===== config.mk =====
export PLATFORM = ihp-sg13g2
export DESIGN_NAME = bitonic_32_feeder_flat
export DESIGN_NICKNAME = d
export VERILOG_FILES = /design/src/rtl/bitonic_32_feeder_if.sv /design/src/rtl/bitonic_32_feeder.sv /design/src/flat_wrapper.sv
export SDC_FILE = /design/constraint.sdc
export NUM_CORES = 1
export LEC_CHECK = 0
export BUFFER_PORTS_ARGS = -buffer_cell sg13g2_buf_2
export CORE_MARGIN = 20
export CORE_UTILIZATION = 51
export CTS_BUF_LIST = sg13g2_buf_2 sg13g2_buf_4 sg13g2_buf_8
export CTS_CLUSTER_DIAMETER = 150
export DETAILED_ROUTE_END_ITERATION = 10
export PLACE_DENSITY = 0.74
export SLEW_MARGIN = 20
export SYNTH_ARGS = -nofsm -noshare
export SYNTH_HDL_FRONTEND = slang
export SYNTH_SLANG_ARGS = --single-unit

===== constraint.sdc =====
create_clock -name clk_i -period 3.3 [get_ports clk_i]
set_clock_uncertainty 0.15 [all_clocks]
set_input_delay 0.825 -clock clk_i [delete_from_list [all_inputs] [get_ports clk_i]]
set_output_delay 0.825 -clock clk_i [all_outputs]
set_load 0.005 [all_outputs]

===== src/rtl/bitonic_32_feeder_if.sv =====
// Stream, sorter and tag signals of bitonic_32_feeder bundled as one port.
// slave = the feeder itself; master = the upstream producer / downstream consumer side.
interface bitonic_32_feeder_if #(
  parameter int DATAWIDTH  = 8,
  parameter int DATALENGTH = 32,
  parameter int IN_LANES   = 4
);
  localparam int CNTW = $clog2(DATALENGTH + 1);

  logic                                 sign_ctrl_i;
  logic                                 in_valid_i;
  logic                                 in_ready_o;
  logic [IN_LANES-1:0][DATAWIDTH-1:0]   in_data_i;
  logic                                 in_last_i;
  logic [IN_LANES-1:0]                  in_keep_i;
  logic [DATALENGTH-1:0][DATAWIDTH-1:0] x_o;
  logic                                 sign_ctrl_o;
  logic                                 launch_o;
  logic                                 sorted_valid_o;
  logic                                 sorted_last_o;
  logic [CNTW-1:0]                      sorted_count_o;
  logic                                 credit_i;
  logic [31:0]                          stat_vec_cnt_o;
  logic [31:0]                          stat_stall_cnt_o;

  modport slave (
    input  sign_ctrl_i, in_valid_i, in_data_i, in_last_i, in_keep_i, credit_i,
    output in_ready_o, x_o, sign_ctrl_o, launch_o,
    output sorted_valid_o, sorted_last_o, sorted_count_o,
    output stat_vec_cnt_o, stat_stall_cnt_o
  );

  modport master (
    output sign_ctrl_i, in_valid_i, in_data_i, in_last_i, in_keep_i, credit_i,
    input  in_ready_o, x_o, sign_ctrl_o, launch_o,
    input  sorted_valid_o, sorted_last_o, sorted_count_o,
    input  stat_vec_cnt_o, stat_stall_cnt_o
  );
endinterface


===== src/rtl/bitonic_32_feeder.sv =====
// Packs IN_LANES-wide beats into padded DATALENGTH vectors for the bitonic sorter, with credit flow
// control and a SORT_LATENCY tag pipe. Optional counters: define TOPK_FEED_STATS_EN.
module bitonic_32_feeder #(
  parameter int DATAWIDTH    = 8,
  parameter int DATALENGTH   = 32,
  parameter int IN_LANES     = 4,
  parameter int SORT_LATENCY = 8,
  parameter int CREDITS      = 4
) (
  input  logic                clk_i,
  input  logic                rst_i,
  bitonic_32_feeder_if.slave  bus
);
  localparam int BEATS = DATALENGTH / IN_LANES;
  localparam int PW    = (BEATS > 1) ? $clog2(BEATS) : 1;
  localparam int CW    = $clog2(CREDITS + 1);
  localparam int CNTW  = $clog2(DATALENGTH + 1);
  localparam int KW    = $clog2(IN_LANES + 1);

  typedef struct packed {
    logic            valid;
    logic            last;
    logic [CNTW-1:0] count;
  } tag_t;

  logic                                 run_q;
  logic [CW-1:0]                        credit_q;
  logic [CW-1:0]                        credit_d;
  logic [PW-1:0]                        ptr_q;
  logic                                 sign_q;
  logic [DATALENGTH-1:0][DATAWIDTH-1:0] buf_q;
  logic                                 last_q;
  logic [CNTW-1:0]                      count_q;
  tag_t                                 pipe_q [SORT_LATENCY];

  logic                                 accept;
  logic                                 first_beat;
  logic                                 full_beat;
  logic                                 empty_end;
  logic                                 commit;
  logic                                 credit_ok;
  logic                                 vec_sign;
  logic [DATAWIDTH-1:0]                 pad;
  logic [KW-1:0]                        keep_pop;
  logic [CNTW-1:0]                      vec_count;
  logic [DATALENGTH-1:0][DATAWIDTH-1:0] vec_next;

  assign bus.in_ready_o = run_q && (credit_q != '0);
  assign accept         = bus.in_valid_i && bus.in_ready_o;
  assign first_beat     = (ptr_q == '0);
  assign full_beat      = (ptr_q == PW'(BEATS - 1));
  assign empty_end      = bus.in_last_i && (bus.in_keep_i == '0) && first_beat;
  assign commit         = accept && (full_beat || bus.in_last_i) && !empty_end;
  assign credit_ok      = bus.credit_i && (credit_q != CW'(CREDITS));
  // Direction is frozen by the first beat; pads must sort to the tail in that direction.
  assign vec_sign       = first_beat ? bus.sign_ctrl_i : sign_q;
  assign pad            = vec_sign ? '0 : '1;

  always_comb begin
    keep_pop = '0;
    for (int j = 0; j < IN_LANES; j++) begin
      keep_pop = keep_pop + KW'(bus.in_keep_i[j]);
    end
    vec_next = buf_q;
    for (int b = 0; b < BEATS; b++) begin
      for (int j = 0; j < IN_LANES; j++) begin
        if (b == int'(ptr_q)) begin
          vec_next[b*IN_LANES + j] = (!bus.in_last_i || bus.in_keep_i[j]) ? bus.in_data_i[j] : pad;
        end else if (b > int'(ptr_q)) begin
          vec_next[b*IN_LANES + j] = pad;
        end
      end
    end
    vec_count = bus.in_last_i ? (CNTW'(ptr_q) * CNTW'(IN_LANES) + CNTW'(keep_pop))
                              : CNTW'(DATALENGTH);
  end

  always_comb begin
    credit_d = credit_q;
    if (commit && !credit_ok) begin
      credit_d = credit_q - CW'(1);
    end else if (!commit && credit_ok) begin
      credit_d = credit_q + CW'(1);
    end
  end

  always_ff @(posedge clk_i) begin
    if (rst_i) begin
      run_q           <= 1'b0;
      credit_q        <= CW'(CREDITS);
      ptr_q           <= '0;
      sign_q          <= 1'b0;
      buf_q           <= '0;
      bus.x_o         <= '0;
      bus.sign_ctrl_o <= 1'b0;
      bus.launch_o    <= 1'b0;
      last_q          <= 1'b0;
      count_q         <= '0;
    end else begin
      run_q        <= 1'b1;
      credit_q     <= credit_d;
      bus.launch_o <= commit;
      last_q       <= commit && bus.in_last_i;
      count_q      <= commit ? vec_count : '0;
      if (accept) begin
        buf_q <= vec_next;
        if (first_beat) begin
          sign_q <= bus.sign_ctrl_i;
        end
        ptr_q <= (commit || empty_end) ? '0 : ptr_q + PW'(1);
      end
      if (commit) begin
        bus.x_o         <= vec_next;
        bus.sign_ctrl_o <= vec_sign;
      end
    end
  end

  // Tags travel alongside the sorter pipeline so valid lines up with its y_o.
  always_ff @(posedge clk_i) begin
    if (rst_i) begin
      for (int k = 0; k < SORT_LATENCY; k++) begin
        pipe_q[k] <= '0;
      end
    end else begin
      pipe_q[0] <= '{valid: bus.launch_o, last: last_q, count: count_q};
      for (int k = 1; k < SORT_LATENCY; k++) begin
        pipe_q[k] <= pipe_q[k-1];
      end
    end
  end

  assign bus.sorted_valid_o = pipe_q[SORT_LATENCY-1].valid;
  assign bus.sorted_last_o  = pipe_q[SORT_LATENCY-1].last;
  assign bus.sorted_count_o = pipe_q[SORT_LATENCY-1].count;

`ifdef TOPK_FEED_STATS_EN
  logic [31:0] vec_cnt_q;
  logic [31:0] stall_cnt_q;

  always_ff @(posedge clk_i) begin
    if (rst_i) begin
      vec_cnt_q   <= '0;
      stall_cnt_q <= '0;
    end else begin
      if (bus.launch_o) begin
        vec_cnt_q <= vec_cnt_q + 32'd1;
      end
      if (bus.in_valid_i && !bus.in_ready_o) begin
        stall_cnt_q <= stall_cnt_q + 32'd1;
      end
    end
  end

  assign bus.stat_vec_cnt_o   = vec_cnt_q;
  assign bus.stat_stall_cnt_o = stall_cnt_q;
`else
  assign bus.stat_vec_cnt_o   = '0;
  assign bus.stat_stall_cnt_o = '0;
`endif

  // A credit beyond CREDITS means the consumer lost track; keep must be a lane-0 prefix.
  always @(posedge clk_i) begin
    if (!rst_i) begin
      assert (!(bus.credit_i && (credit_q == CW'(CREDITS))));
      assert (!(accept && bus.in_last_i) ||
              ((bus.in_keep_i & (bus.in_keep_i + IN_LANES'(1))) == '0));
    end
  end
endmodule

===== src/flat_wrapper.sv =====
// flat-port wrapper written by rule: the top's interface ports become plain ports
module bitonic_32_feeder_flat 
#(
  parameter int DATAWIDTH    = 8,
  parameter int DATALENGTH   = 32,
  parameter int IN_LANES     = 4,
  parameter int SORT_LATENCY = 8,
  parameter int CREDITS      = 4
)
  (clk_i, rst_i, bus_sign_ctrl_i, bus_in_valid_i, bus_in_data_i, bus_in_last_i, bus_in_keep_i, bus_credit_i, bus_in_ready_o, bus_x_o, bus_sign_ctrl_o, bus_launch_o, bus_sorted_valid_o, bus_sorted_last_o, bus_sorted_count_o, bus_stat_vec_cnt_o, bus_stat_stall_cnt_o);
  bitonic_32_feeder_if #(.DATAWIDTH(DATAWIDTH), .DATALENGTH(DATALENGTH), .IN_LANES(IN_LANES)) bus_i ();
  input  logic clk_i;
  input  logic rst_i;
  input wire logic [$bits(bus_i.sign_ctrl_i)-1:0] bus_sign_ctrl_i;
  input wire logic [$bits(bus_i.in_valid_i)-1:0] bus_in_valid_i;
  input wire logic [$bits(bus_i.in_data_i)-1:0] bus_in_data_i;
  input wire logic [$bits(bus_i.in_last_i)-1:0] bus_in_last_i;
  input wire logic [$bits(bus_i.in_keep_i)-1:0] bus_in_keep_i;
  input wire logic [$bits(bus_i.credit_i)-1:0] bus_credit_i;
  output wire logic [$bits(bus_i.in_ready_o)-1:0] bus_in_ready_o;
  output wire logic [$bits(bus_i.x_o)-1:0] bus_x_o;
  output wire logic [$bits(bus_i.sign_ctrl_o)-1:0] bus_sign_ctrl_o;
  output wire logic [$bits(bus_i.launch_o)-1:0] bus_launch_o;
  output wire logic [$bits(bus_i.sorted_valid_o)-1:0] bus_sorted_valid_o;
  output wire logic [$bits(bus_i.sorted_last_o)-1:0] bus_sorted_last_o;
  output wire logic [$bits(bus_i.sorted_count_o)-1:0] bus_sorted_count_o;
  output wire logic [$bits(bus_i.stat_vec_cnt_o)-1:0] bus_stat_vec_cnt_o;
  output wire logic [$bits(bus_i.stat_stall_cnt_o)-1:0] bus_stat_stall_cnt_o;
  assign bus_i.sign_ctrl_i = bus_sign_ctrl_i;
  assign bus_i.in_valid_i = bus_in_valid_i;
  assign bus_i.in_data_i = bus_in_data_i;
  assign bus_i.in_last_i = bus_in_last_i;
  assign bus_i.in_keep_i = bus_in_keep_i;
  assign bus_i.credit_i = bus_credit_i;
  assign bus_in_ready_o = bus_i.in_ready_o;
  assign bus_x_o = bus_i.x_o;
  assign bus_sign_ctrl_o = bus_i.sign_ctrl_o;
  assign bus_launch_o = bus_i.launch_o;
  assign bus_sorted_valid_o = bus_i.sorted_valid_o;
  assign bus_sorted_last_o = bus_i.sorted_last_o;
  assign bus_sorted_count_o = bus_i.sorted_count_o;
  assign bus_stat_vec_cnt_o = bus_i.stat_vec_cnt_o;
  assign bus_stat_stall_cnt_o = bus_i.stat_stall_cnt_o;
  bitonic_32_feeder #(.DATAWIDTH(DATAWIDTH), .DATALENGTH(DATALENGTH), .IN_LANES(IN_LANES), .SORT_LATENCY(SORT_LATENCY), .CREDITS(CREDITS)) u_core (.clk_i(clk_i), .rst_i(rst_i), .bus(bus_i));
endmodule

* Yosys cells after proc, flatten, opt, wreduce, memory -nomap -nowiden
Memory sizes are Yosys's and may differ from the RTL's. Index checks and enable logic that the tools add are counted.
Operators by class: add/sub/neg operators 7, $lt $le $gt $ge 7, equality and inequality tests 9, muxes and demuxes 81, bitwise logic cells 10, reductions and logical operators 27
Operator list (count):
- $mux W8 | 73
- $eq A3 B3 Y1 const A | 4
- $gt A3 B3 Y1 const A | 4
- $logic_and A1 B1 Y1 | 10
- $mux W3 | 3
- $or A1 B1 Y1 | 8
- $add A3 B1 Y3 | 2
- $add A3 B1 Y3 const B | 2
- $add A5 B3 Y6 | 1
- $eq A2 B3 Y1 const A | 2
- $gt A2 B3 Y1 const A | 2
- $logic_not A3 Y1 | 2
- $logic_or A1 B1 Y1 | 6
- $mux W6 | 1
- $logic_not A1 Y1 | 4
- $logic_not A4 Y1 | 1
- $mux W1 | 4
- $eq A1 B3 Y1 const A | 1
- $eq A3 B3 Y1 const B | 1
- $gt A1 B3 Y1 const A | 1
- $ne A3 B3 Y1 const B | 1
- $reduce_bool A3 Y1 | 1
- $reduce_or A3 Y1 | 1
- $sub A3 B1 Y3 const B | 1
- other kinds (4) | 5
Storage, ports and cells: register bits 529, RAM bits 64, input bits 42, memories 1
Memories:
- u_core.pipe_q | words 8, width 8, read ports 8, clocked after Yosys merged registers in 0, write ports 8, RTL line bitonic_32_feeder.sv:34 | tag_t pipe_q [SORT_LATENCY];

* Longest topological paths before layout
Gate-level depths: netlist of run 1.
word-level depth 9, gate-level depth with buffers 11, gate-level depth less buffers 6

* Worst setup path before layout of run 1
No wires, ideal clock.
kind in2reg, start in bus_in_keep_i[2], end reg u_core.credit_q[2], library setup time 127 ps, arrival time 1774 ps, data required time 3023 ps, setup slack 1249 ps, stages on the path 9, cells stage by stage buf_2 -> nand2b_1 -> buf_2 -> nor4_2 -> or3_1 -> buf_8 -> buf_16 -> mux2_1 -> a22oi_1
Between the ends: word-level cells in the longest chain between the ends 8, elaborated cells on any way between the ends 10
RTL lines:
- from (decl) | RTL line flat_wrapper.sv:18 | input wire logic [$bits(bus_i.in_keep_i)-1:0] bus_in_keep_i;
- $logic_not A4 Y1 * | RTL line bitonic_32_feeder.sv:52 | assign empty_end = bus.in_last_i && (bus.in_keep_i == '0) && first_beat;
- $logic_and A1 B1 Y1 * (2 in a row) | RTL line bitonic_32_feeder.sv:52
- $logic_not A1 Y1 * | RTL line bitonic_32_feeder.sv:53 | assign commit = accept && (full_beat || bus.in_last_i) && !empty_end;
- $logic_and A1 B1 Y1 * | RTL line bitonic_32_feeder.sv:53
- $logic_not A1 Y1 | RTL line bitonic_32_feeder.sv:82 | end else if (!commit && credit_ok) begin
- $logic_and A1 B1 Y1 | RTL line bitonic_32_feeder.sv:82
- $reduce_bool A2 Y1 (no source line)
- to (signal assigned) | RTL line bitonic_32_feeder.sv:90 | credit_q <= CW'(CREDITS);
- to (signal assigned) | RTL line bitonic_32_feeder.sv:101 | credit_q <= credit_d;
- to (decl) | RTL line bitonic_32_feeder.sv:27 | logic [CW-1:0] credit_q;
Every way passes the cells marked *; elsewhere a longest branch is shown, timed or not. A chain may end at the register's enable or synchronous reset.

* Final worst setup path of run 1
start reg u_core.ptr_q[0], end reg u_core.bus.x_o[173] (netlist name)
Between the ends: word-level cells in the longest chain between the ends 5, elaborated cells on any way between the ends 14
RTL lines:
- from (decl) | RTL line bitonic_32_feeder.sv:29 | logic [PW-1:0] ptr_q;
- from (signal assigned) | RTL line bitonic_32_feeder.sv:110 | ptr_q <= (commit || empty_end) ? '0 : ptr_q + PW'(1);
- $logic_not A3 Y1 | RTL line bitonic_32_feeder.sv:50 | assign first_beat = (ptr_q == '0);
- $mux W1 | RTL line bitonic_32_feeder.sv:56 | assign vec_sign = first_beat ? bus.sign_ctrl_i : sign_q;
- $mux W8 | RTL line bitonic_32_feeder.sv:57 | assign pad = vec_sign ? '0 : '1;
- $mux W8 (on tied branches) | RTL line bitonic_32_feeder.sv:69, bitonic_32_feeder.sv:68
- $mux W8 | RTL line bitonic_32_feeder.sv:67 | if (b == int'(ptr_q)) begin
Several ways; a longest one is shown, not always the timed one.

==> results of run 1 <==
## registers in the layout, summed over array words and instances (netlist names)
signal	count
u_core.run_q	1
u_core.last_q	1
u_core.count_q	6
u_core.bus.sign_ctrl_o	1
u_core.credit_q	3
u_core.pipe_q	64
u_core.bus.x_o	256
u_core.sign_q	1
u_core.buf_q	224
u_core.ptr_q	3
u_core.bus.launch_o	1
## worst register-to-register path, delay by kind of cell, from the launching register on
family / cells / stage delay (ps)
buf+inv: 6 / 1110
simple gates: 3 / 490
compound gates: 2 / 390
flops: 1 / 230
## cells by family (layout without fill, tap and decap cells)
kind of cell	count (synthesis)	in the layout	share of synthesized area (%)
other	2	625	0.0282
buffers and inverters	510	867	9.25
XOR/XNOR	7	7	0.198
AO/OA/AOI/OAI	939	939	17.9
flip-flops	561	561	53.5
AND/OR/NAND/NOR	1114	1114	19.0
multiplexers	5	5	0.176
## stage by stage
stage / std cells / setup slack, ps
6_report: 4118 / 780
5_1_grt: 4118 / 475
2_1_floorplan: 3761 / 1250
4_1_cts: 4118 / 816
3_3_place_gp: 4019 / 549
3_5_place_dp: 4019 / 475
## metal layers
layer / part of all wire, % / vias to the layer above / GRT usage (%)
Metal1: - / 12500 / -
Metal2: 47 / 10900 / 27.3
Metal3: 49 / 630 / 21.6
Metal4: 4.2 / 16 / 0.644
Metal5: 0.13 / - / 0.0508
## final cells by class
| cell class | count | area, sq um | area share [%] |
|---|---|---|---|
| clock buffer | 97 | 2290 | 3.83 |
| clock inverter | 2 | 23.6 | 0.0395 |
| inverter | 16 | 88.9 | 0.149 |
| multi-input combinational | 2065 | 19200 | 32.1 |
| sequential | 561 | 27500 | 46.1 |
| tie | 625 | 4540 | 7.60 |
| timing repair buffer | 752 | 6090 | 10.2 |
## power groups by stage
stage | Combinational, W | Clock, W | Sequential, W
finish | 0.00118 | 0.00392 | 0.00976
floorplan | 0.000801 | 0 | 0.00981
CTS | 0.00116 | 0.00395 | 0.00976
global placement | 0.00114 | 0 | 0.00985
detailed placement | 0.00115 | 0 | 0.00985
global route | 0.00132 | 0.00421 | 0.00978
## placed cells by master, fill, tap and decap left out, types with 7 or more instances in the layout
cell type	n
nor2_1	206
dfrbpq_1	561
nand2b_1	135
buf_1	424
xnor2_1	7
and4_1	33
nor3_1	154
nand2_1	129
nor2b_1	105
tielo	64
nand4_1	26
a221oi_1	69
a21o_1	66
inv_1	16
nand3_1	235
and2_1	75
a21oi_1	335
buf_8	98
a22oi_1	37
buf_2	322
o21ai_1	432
tiehi	561
or2_1	7
## final timing paths
kind	startpoint	to	slack (ps)
worst max-delay path	u_core.ptr_q[0]	u_core.bus.x_o[173]	780
worst max register to register	u_core.ptr_q[0]	u_core.bus.x_o[173]	780
worst min register to register	u_core.pipe_q[0][9]	u_core.pipe_q[0][17]	110
worst min-delay path	u_core.pipe_q[0][9]	u_core.pipe_q[0][17]	110
==> flow_metrics.env, run 1 <==
export IMPL_drv_fanout=1
export IMPL_cts_tree="built"
export IMPL_drc=0
export IMPL_drive_gt1_share_pct=10.4
export IMPL_hold_path_class="flip-flop to flip-flop"
export IMPL_drtIter0Drc=1476
export IMPL_violations="fanout limit"
export IMPL_place_gp_congestion=0.579
export IMPL_synthDominantCellAreaShare_pct=53.5
export IMPL_status="finished with violations"
export IMPL_slew_headroom_pct=70.8
export IMPL_cts_buffer_depth=3
export IMPL_max_slew_worst_pin_slew_ps=732
export IMPL_fmax_ghz=0.397
export IMPL_antenna_found_initial=0
export IMPL_slew_viol_final=0
export IMPL_drtAntennaViolNets=0
export IMPL_critical_path_most_common_cell="buf_1"
export IMPL_pwr_share_clk_pct=26.4
export IMPL_layout_worst_path_cycle_share_pct=76.4
export IMPL_first_pass_iters=5
export IMPL_cp_end_kind="flip-flop"
export IMPL_metal4WireLength_um=5180
export IMPL_cts_made_buffers=88
export IMPL_grt_overflow=0
export IMPL_critPathTopFamily="buffers and inverters"
export IMPL_p_int_w=0.0122
export IMPL_hold_viol=0
export IMPL_post_dp_hpwl_um=96900
export IMPL_worstPathMaxFanout=8
export IMPL_cts_resized=0
export IMPL_nNetsFinal=4151
export IMPL_clockRootBuffer="buf_8"
export IMPL_rsz0062_at_grt="false"
export IMPL_post_route_util_pct=59.9
export IMPL_ir_drop_uv=4540
export IMPL_fillers=5309
export IMPL_max_cap_viol_count=0
export IMPL_num_rows=83
export IMPL_wl_metal2_um=57500
export IMPL_power_w=0.0149
export IMPL_synth_ff_type="dfrbpq_1"
export IMPL_taps=0
export IMPL_start_util_pct=51.7
export IMPL_ys_warn_count=1
export IMPL_grt_pass1_wl_um=180000
export IMPL_crit_path_top_delay_cell="a221oi_1"
export IMPL_synth_top_area_cell="dfrbpq_1"
export IMPL_synth_seq_area_share_pct=53.5
export IMPL_synth_commonest_cells="dfrbpq_1, o21ai_1, a21oi_1, buf_1, nand3_1"
export IMPL_path_buf_inv=6
export IMPL_start_kind="flip-flop"
export IMPL_required_ps=3380
export IMPL_synthToLayoutAreaGrowth_pct=16.1
export IMPL_die_h_um=358
export IMPL_grt_total_usage_pct=12.3
export IMPL_synth_distinct_cells=33
export IMPL_critPathKind="flip-flop to flip-flop"
export IMPL_grt_max_degree=17
export IMPL_synth_area_leaders="dfrbpq_1, o21ai_1, a21oi_1"
export IMPL_via_per_inst=5.85
export IMPL_p_switching_w=0.00267
export IMPL_period_needed_ps=2520
export IMPL_mappedNetlistArea_sq_um=51400
export IMPL_p_sw_share_pct=18.0
export IMPL_hold_buffers=0
export IMPL_routed_wl_um=123000
export IMPL_ys_seq_elements=561
export IMPL_finish_instance_area_sq_um=59700
export IMPL_io_buffers=308
export IMPL_core_sq_um=99500
export IMPL_hold_depth=1
export IMPL_power_frac_seq_pct=65.7
export IMPL_path_clk_slew_ps=40
export IMPL_die_area_sq_um=128000
export IMPL_worstPathArrival_ps=2600
export IMPL_cts_setup_buffers=0
export IMPL_die_w_um=358
export IMPL_wl_per_cell_um=29.9
export IMPL_hold_ws_ps=105
export IMPL_worst_path_stages=11
export IMPL_worstRegToRegCells=11
export IMPL_finalSetupViolCount=0
export IMPL_insertion_delay_ps=400
export IMPL_clkSinkCount=561
export IMPL_path_cells="buf_1, or3_1, buf_1, buf_1, a221oi_1, buf_1, buf_1, buf_1, nand2b_1, nand3_1, o21ai_1"
export IMPL_post_dp_cell_area_sq_um=57400
export IMPL_tns_ps=0
export IMPL_max_stage_delay_ps=280
export IMPL_num_vias=24100
export IMPL_first_global_vias=24200
export IMPL_comb_power_share_pct=7.9
export IMPL_synthCells=3138
export IMPL_yosysMostFrequentCell="dfrbpq_1"
export IMPL_avgSynthCellArea_sq_um=16.4
export IMPL_ioPinCount=373
export IMPL_power_leakage_nw=2770
export IMPL_htree_levels=4
export IMPL_power_density_nw_per_um2=249
export IMPL_diodes=0
export IMPL_wl_metal3_um=60200
(Power assumes the default switching activity.)
==> run 2: changes to the inputs <==
Settings changed: ABC_AREA set to 1.
Clock period 3.3 ns to 2.53 ns, I/O delays scaled along.
==> run 2 against run 1 <==
Compared with the run above:
- the flow still finishes with violations (fanout limit)
- via count shrank 2.6%
- critical path depth down 2
- synthesized cell count decreased by 4.3%
- highest routed layer unchanged
==> flow_metrics.env, run 2 <==
export IMPL_start_kind="flip-flop"
export IMPL_synth_commonest_cells="a21oi_1, dfrbpq_1, o21ai_1, nand2_1, nor2_1"
export IMPL_post_dp_hpwl_um=91600
export IMPL_largest_reg_flops=256
export IMPL_via_per_inst=5.72
export IMPL_start_util_pct=52.0
export IMPL_period_needed_ps=2180
export IMPL_layout_worst_path_cycle_share_pct=86.4
export IMPL_die_area_sq_um=121000
export IMPL_crit_path_top_delay_cell="nand2_1"
export IMPL_num_vias=23500
export IMPL_die_h_um=348
export IMPL_worstPathArrival_ps=2290
export IMPL_rsz0062_at_grt="false"
export IMPL_top_regs="u_core.bus.x_o (256), u_core.buf_q (224), u_core.pipe_q (64)"
export IMPL_tns_ps=0
export IMPL_first_global_vias=22800
export IMPL_cts_resized=0
export IMPL_finalSetupViolCount=0
export IMPL_max_slew_worst_pin_slew_ps=531
export IMPL_layout_commonest_cell="a21oi_1"
export IMPL_ioPinCount=373
export IMPL_drc=0
export IMPL_largest_register="u_core.bus.x_o"
export IMPL_place_gp_congestion=0.530
export IMPL_fmax_ghz=0.458
export IMPL_antenna_found_initial=0
export IMPL_synth_xor_area_share_pct=0.0601
export IMPL_clockRootBuffer="buf_8"
export IMPL_ir_drop_uv=9780
export IMPL_first_pass_iters=5
export IMPL_violations="fanout limit"
export IMPL_cp_end_kind="flip-flop"
export IMPL_path_cells="inv_1, nand2_1, o21ai_1, buf_2, nand2_1, nand2_1, buf_1, o21ai_1, a21oi_1"
export IMPL_critPathKind="flip-flop to flip-flop"
export IMPL_synth_mux_area_share_pct=0
export IMPL_grt_total_usage_pct=12.3
export IMPL_grt_max_degree=17
export IMPL_cts_buffer_depth=3
export IMPL_avgSynthCellArea_sq_um=16.1
export IMPL_yosys_area_share_simple_pct=14.7
export IMPL_power_leakage_nw=2450
export IMPL_slew_headroom_pct=78.8
export IMPL_ys_warn_count=1
export IMPL_hold_path_class="flip-flop to flip-flop"
export IMPL_core_sq_um=92900
export IMPL_synthCells=3003
export IMPL_post_route_util_pct=62.7
export IMPL_num_rows=80
export IMPL_synthDominantCellAreaShare_pct=56.9
export IMPL_clkSinkCount=561
export IMPL_diodes=0
export IMPL_taps=0
export IMPL_insertion_delay_ps=390
export IMPL_max_cap_viol_count=0
export IMPL_drive_gt1_share_pct=12.6
export IMPL_status="finished with violations"
export IMPL_power_density_nw_per_um2=345
export IMPL_mappedNetlistArea_sq_um=48300
export IMPL_synth_comb_area_leader="compound AO/OA/AOI/OAI gates"
export IMPL_final_cell_mix="a21oi_1, dfrbpq_1, tiehi, o21ai_1, nand2_1"
export IMPL_synth_top_area_cell="dfrbpq_1"
export IMPL_wl_per_cell_um=28.7
export IMPL_grt_overflow=0
export IMPL_synth_area_leaders="dfrbpq_1, a21oi_1, o21ai_1"
export IMPL_routed_wl_um=118000
export IMPL_hold_viol=0
export IMPL_yosysMostFrequentCell="a21oi_1"
export IMPL_critical_path_most_common_cell="nand2_1"
export IMPL_htree_levels=4
export IMPL_synth_compound_area_share_pct=20.8
export IMPL_worstPathMaxFanout=8
export IMPL_path_clk_slew_ps=30
export IMPL_fillers=4815
export IMPL_ys_seq_elements=561
export IMPL_synth_distinct_cells=29
export IMPL_max_stage_delay_ps=320
export IMPL_required_ps=2630
export IMPL_synth_seq_area_share_pct=56.9
export IMPL_io_buffers=308
export IMPL_synth_ff_type="dfrbpq_1"
export IMPL_hold_buffers=0
export IMPL_slew_viol_final=0
export IMPL_grt_pass1_wl_um=172000
export IMPL_drtIter0Drc=1469
export IMPL_synthToLayoutAreaGrowth_pct=20.5
export IMPL_cts_setup_buffers=0
export IMPL_nNetsFinal=4135
export IMPL_drv_fanout=1
export IMPL_cts_tree="built"
export IMPL_die_w_um=348
export IMPL_drtAntennaViolNets=0
export IMPL_cts_made_buffers=88
## run 2: cell types whose count changed in the layout (fill, tap and decap cells not counted), moves of 40 or more
cell / change
buf_2: +45
buf_1: -66
and2_1: -73
nand2_1: +269
nand3_1: -202
a21o_1: -65
nor3_1: -152
a21oi_1: +229
nand2b_1: -100
nor2_1: +169
a221oi_1: -68
o21ai_1: +69
nor2b_1: -40
## run 2: path summary, 6_finish.rpt
path	startpoint	slack, ps	cells past startpoint	endpoint
worst min-delay path	u_core.pipe_q[0][17]	100	1	u_core.pipe_q[0][25]
worst max register to register	u_core.ptr_q[0]	350	9	u_core.buf_q[174]
worst max-delay path	u_core.ptr_q[0]	350	9	u_core.buf_q[174]
worst min register to register	u_core.pipe_q[0][17]	100	1	u_core.pipe_q[0][25]
## run 2: critical path, delay by kind of cell (launching register included)
| kind | cells | cell delay (ps) |
|---|---|---|
| flops | 1 | 220 |
| buf+inv | 3 | 600 |
| simple gates | 3 | 690 |
| compound gates | 3 | 380 |
## run 2: kinds of logic (layout without fill, tap and decap cells)
group | count (synthesis) | in the layout
buffers and inverters | 407 | 883
other | 2 | 625
AO/OA/AOI/OAI | 1099 | 1099
AND/OR/NAND/NOR | 932 | 932
flip-flops | 561 | 561
XOR/XNOR | 2 | 2
## run 2: report_power, final
part / internal, W / switching (W)
sequential: 0.0128 / 0.000239
combinational: 0.000659 / 0.00132
clock: 0.00283 / 0.00226
total: 0.0163 / 0.00381
## run 2: per-stage QoR
stage          cells  setup slack (ps)  cell area [sq um]  total power, W  hold WS [ps]
3_3_place_gp    4002             0.830              55900          0.0150          97.8
3_5_place_dp    4003              2.14              55900          0.0151          97.8
2_1_floorplan   3626               765              52800          0.0142          96.4
6_report        4102               345              58200          0.0201           104
5_1_grt         4102               166              58200          0.0207           110
4_1_cts         4102               331              58200          0.0201           101
## run 2: cell type report
cell class | instances | area [sq um] | share of cell area [%]
clock buffer | 97 | 2290 | 3.93
multi-input combinational | 2033 | 17200 | 29.5
clock inverter | 2 | 23.6 | 0.0405
tie | 625 | 4540 | 7.79
sequential | 561 | 27500 | 47.2
inverter | 26 | 143 | 0.246
timing repair buffer | 758 | 6600 | 11.3
## run 2: layer usage
layer   track usage [%]  routed length [um]  vias up  share of wire, %
Metal1                -                   -    12000                 -
Metal2             30.3               59100    10700                50
Metal3             19.0               50300      813                43
Metal5           0.0196                 116        -             0.099
Metal4             1.31                8000       10               6.8
==> run 3: changes to the inputs <==
Settings changed: PLACE_DENSITY 0.74 to 0.77.
Clock period 2.53 ns to 1.8 ns, I/O delays scaled along.
==> run 3 against run 2 <==
Compared with the run above:
- the run still ends with fanout limit unresolved
- flip-flop and latch count did not move
- combinational power rose by 66%
- critical endpoint is now u_core.bus.x_o[67]
- non-clock buffer count rose by 113
- sequential share of layout area fell by 2.4 points
==> flow_metrics.env, run 3 (synthesis gave the netlist of run 2 again) <==
export IMPL_top_regs="u_core.bus.x_o (256), u_core.buf_q (224), u_core.pipe_q (64)"
export IMPL_cp_end_kind="flip-flop"
export IMPL_grt_total_usage_pct=12.6
export IMPL_drtIter0Drc=1641
export IMPL_hold_path_class="flip-flop to flip-flop"
export IMPL_reg2reg_slack_ps=70
export IMPL_r2r_end="u_core.bus.x_o[67]"
export IMPL_largest_register="u_core.bus.x_o"
export IMPL_grt_pass1_wl_um=175000
export IMPL_layout_worst_path_cycle_share_pct=96.2
export IMPL_num_vias=24200
export IMPL_power_w=0.0287
export IMPL_multi_input_area_sq_um=17200
export IMPL_comb_power_share_pct=11.4
export IMPL_path_cells="buf_4, nand3_1, nand2_2, nor2b_2, nand2_2, buf_2, inv_1, buf_1, buf_4, buf_1, a21oi_1"
export IMPL_drc=0
export IMPL_timing_final_ws_setup_ps=67.9
export IMPL_antenna_found_initial=0
export IMPL_layout_commonest_cell="a21oi_1"
export IMPL_clockRootBuffer="buf_8"
export IMPL_fillers=4626
export IMPL_ff_latch_area_sq_um=27500
export IMPL_largest_reg_flops=256
export IMPL_grt_overflow=0
export IMPL_path_buf_inv=6
export IMPL_rr_startpoint="u_core.ptr_q[1]"
export IMPL_first_global_vias=23200
export IMPL_post_dp_hpwl_um=93100
export IMPL_max_slew_worst_pin_slew_ps=347
export IMPL_power_frac_seq_pct=63.7
export IMPL_crit_path_top_delay_cell="dfrbpq_1"
export IMPL_slew_viol_final=0
export IMPL_diodes=0
export IMPL_finish_instance_area_sq_um=61400
export IMPL_final_cell_mix="a21oi_1, dfrbpq_1, tiehi, o21ai_1, buf_2"
export IMPL_htree_levels=4
export IMPL_path_clk_slew_ps=30
export IMPL_core_sq_um=92900
export IMPL_cts_made_buffers=88
export IMPL_hold_path_startpoint="u_core.pipe_q[0][25]"
export IMPL_worstPathArrival_ps=1830
export IMPL_cp_startpoint="u_core.ptr_q[1]"
export IMPL_ir_drop_uv=10000
export IMPL_slew_headroom_pct=86.1
export IMPL_period_needed_ps=1730
export IMPL_grt_max_degree=17
export IMPL_p_switching_w=0.00547
export IMPL_p_sw_share_pct=19.0
export IMPL_synthToLayoutAreaGrowth_pct=27.0
export IMPL_worstPathMaxFanout=8
export IMPL_insertion_delay_ps=380
export IMPL_start_kind="flip-flop"
export IMPL_clkSinkCount=561
export IMPL_violations="fanout limit"
export IMPL_max_stage_delay_ps=210
export IMPL_fmax_ghz=0.577
export IMPL_max_cap_viol_count=0
export IMPL_pwr_share_clk_pct=24.9
export IMPL_critPathTopFamily="buffers and inverters"
export IMPL_status="finished with violations"
export IMPL_hold_end="u_core.pipe_q[1][1]"
export IMPL_required_ps=1900
export IMPL_hold_viol=0
export IMPL_nNetsFinal=4248
export IMPL_drive_gt1_share_pct=16.9
export IMPL_cts_tree="built"
export IMPL_die_w_um=348
export IMPL_drtAntennaViolNets=0
export IMPL_ioPinCount=373
export IMPL_die_h_um=348
export IMPL_p_int_w=0.0233
export IMPL_die_area_sq_um=121000
export IMPL_power_density_nw_per_um2=468
export IMPL_taps=0
export IMPL_worstRegToRegCells=11
export IMPL_critPathKind="flip-flop to flip-flop"
export IMPL_start_util_pct=52.0
export IMPL_hold_depth=1
export IMPL_tns_ps=0
export IMPL_via_per_inst=5.75
export IMPL_post_dp_cell_area_sq_um=58800
export IMPL_io_buffers=308
export IMPL_drv_fanout=1
export IMPL_cts_buffer_depth=3
export IMPL_num_rows=80
export IMPL_wl_per_cell_um=28.6
export IMPL_routed_wl_um=120000
export IMPL_pre_cts_ws_ps=-134
export IMPL_place_gp_congestion=0.526
export IMPL_first_pass_iters=5
export IMPL_power_leakage_nw=2350
export IMPL_finalSetupViolCount=0
==> run 3: changes by cell type in the layout (fill, tap and decap cells not counted), sizes merged <==
| cell | change |
|---|---|
| buf | +113 |
==> run 3: stage by stage <==
stage	hold slack, ps	utilization (%)	std cells
detailed placement	97.8	63.3	4103
global placement	97.1	63.3	4101
CTS	105	65.8	4202
finish	104	66.1	4215
global route	110	66.1	4215
floorplan	96.4	-	3626
==> run 3: power by group through the flow <==
stage                     clock network (W)  registers (W)  logic (W)
after floorplan                           0         0.0184    0.00166
after global placement                    0         0.0184    0.00312
after detailed placement                  0         0.0185    0.00319
after CTS                           0.00717         0.0183    0.00321
after global routing                0.00761         0.0183    0.00360
final                               0.00715         0.0183    0.00328
==> run 3: layer usage <==
metal	up-vias	GRT usage, %	wire, um
Metal1	12200	-	-
Metal2	11000	32.2	62800
Metal3	944	18.8	50000
Metal4	8	0.671	7560
Metal5	-	0	72
==> run 3: area by class of cell <==
cell class                 instances  area share [%]
timing repair buffer             871            15.8
inverter                          26           0.234
clock inverter                     2          0.0384
multi-input combinational       2033            28.1
tie                              625            7.39
sequential                       561            44.8
clock buffer                      97            3.73
==> run 3: worst max path at each step <==
stage / cells past startpoint / endpoint
2_1_floorplan: 12 / u_core.bus.x_o[100]
3_3_place_gp: 10 / u_core.buf_q[141]
3_5_place_dp: 12 / u_core.bus.x_o[221]
4_1_cts: 12 / u_core.bus.x_o[120]
5_1_grt: 13 / u_core.bus.x_o[73]
6_report: 11 / u_core.bus.x_o[67]
==> run 3: repair_timing <==
item / 4_1_cts / 5_1_grt
endpoints found under the setup margin: 42 / 281
setup buffers: 0 / 13
pin swaps: 2 / 13
gates resized for setup: 4 / 33
hold buffers: 0 / 0
gates cloned: 0 / 0
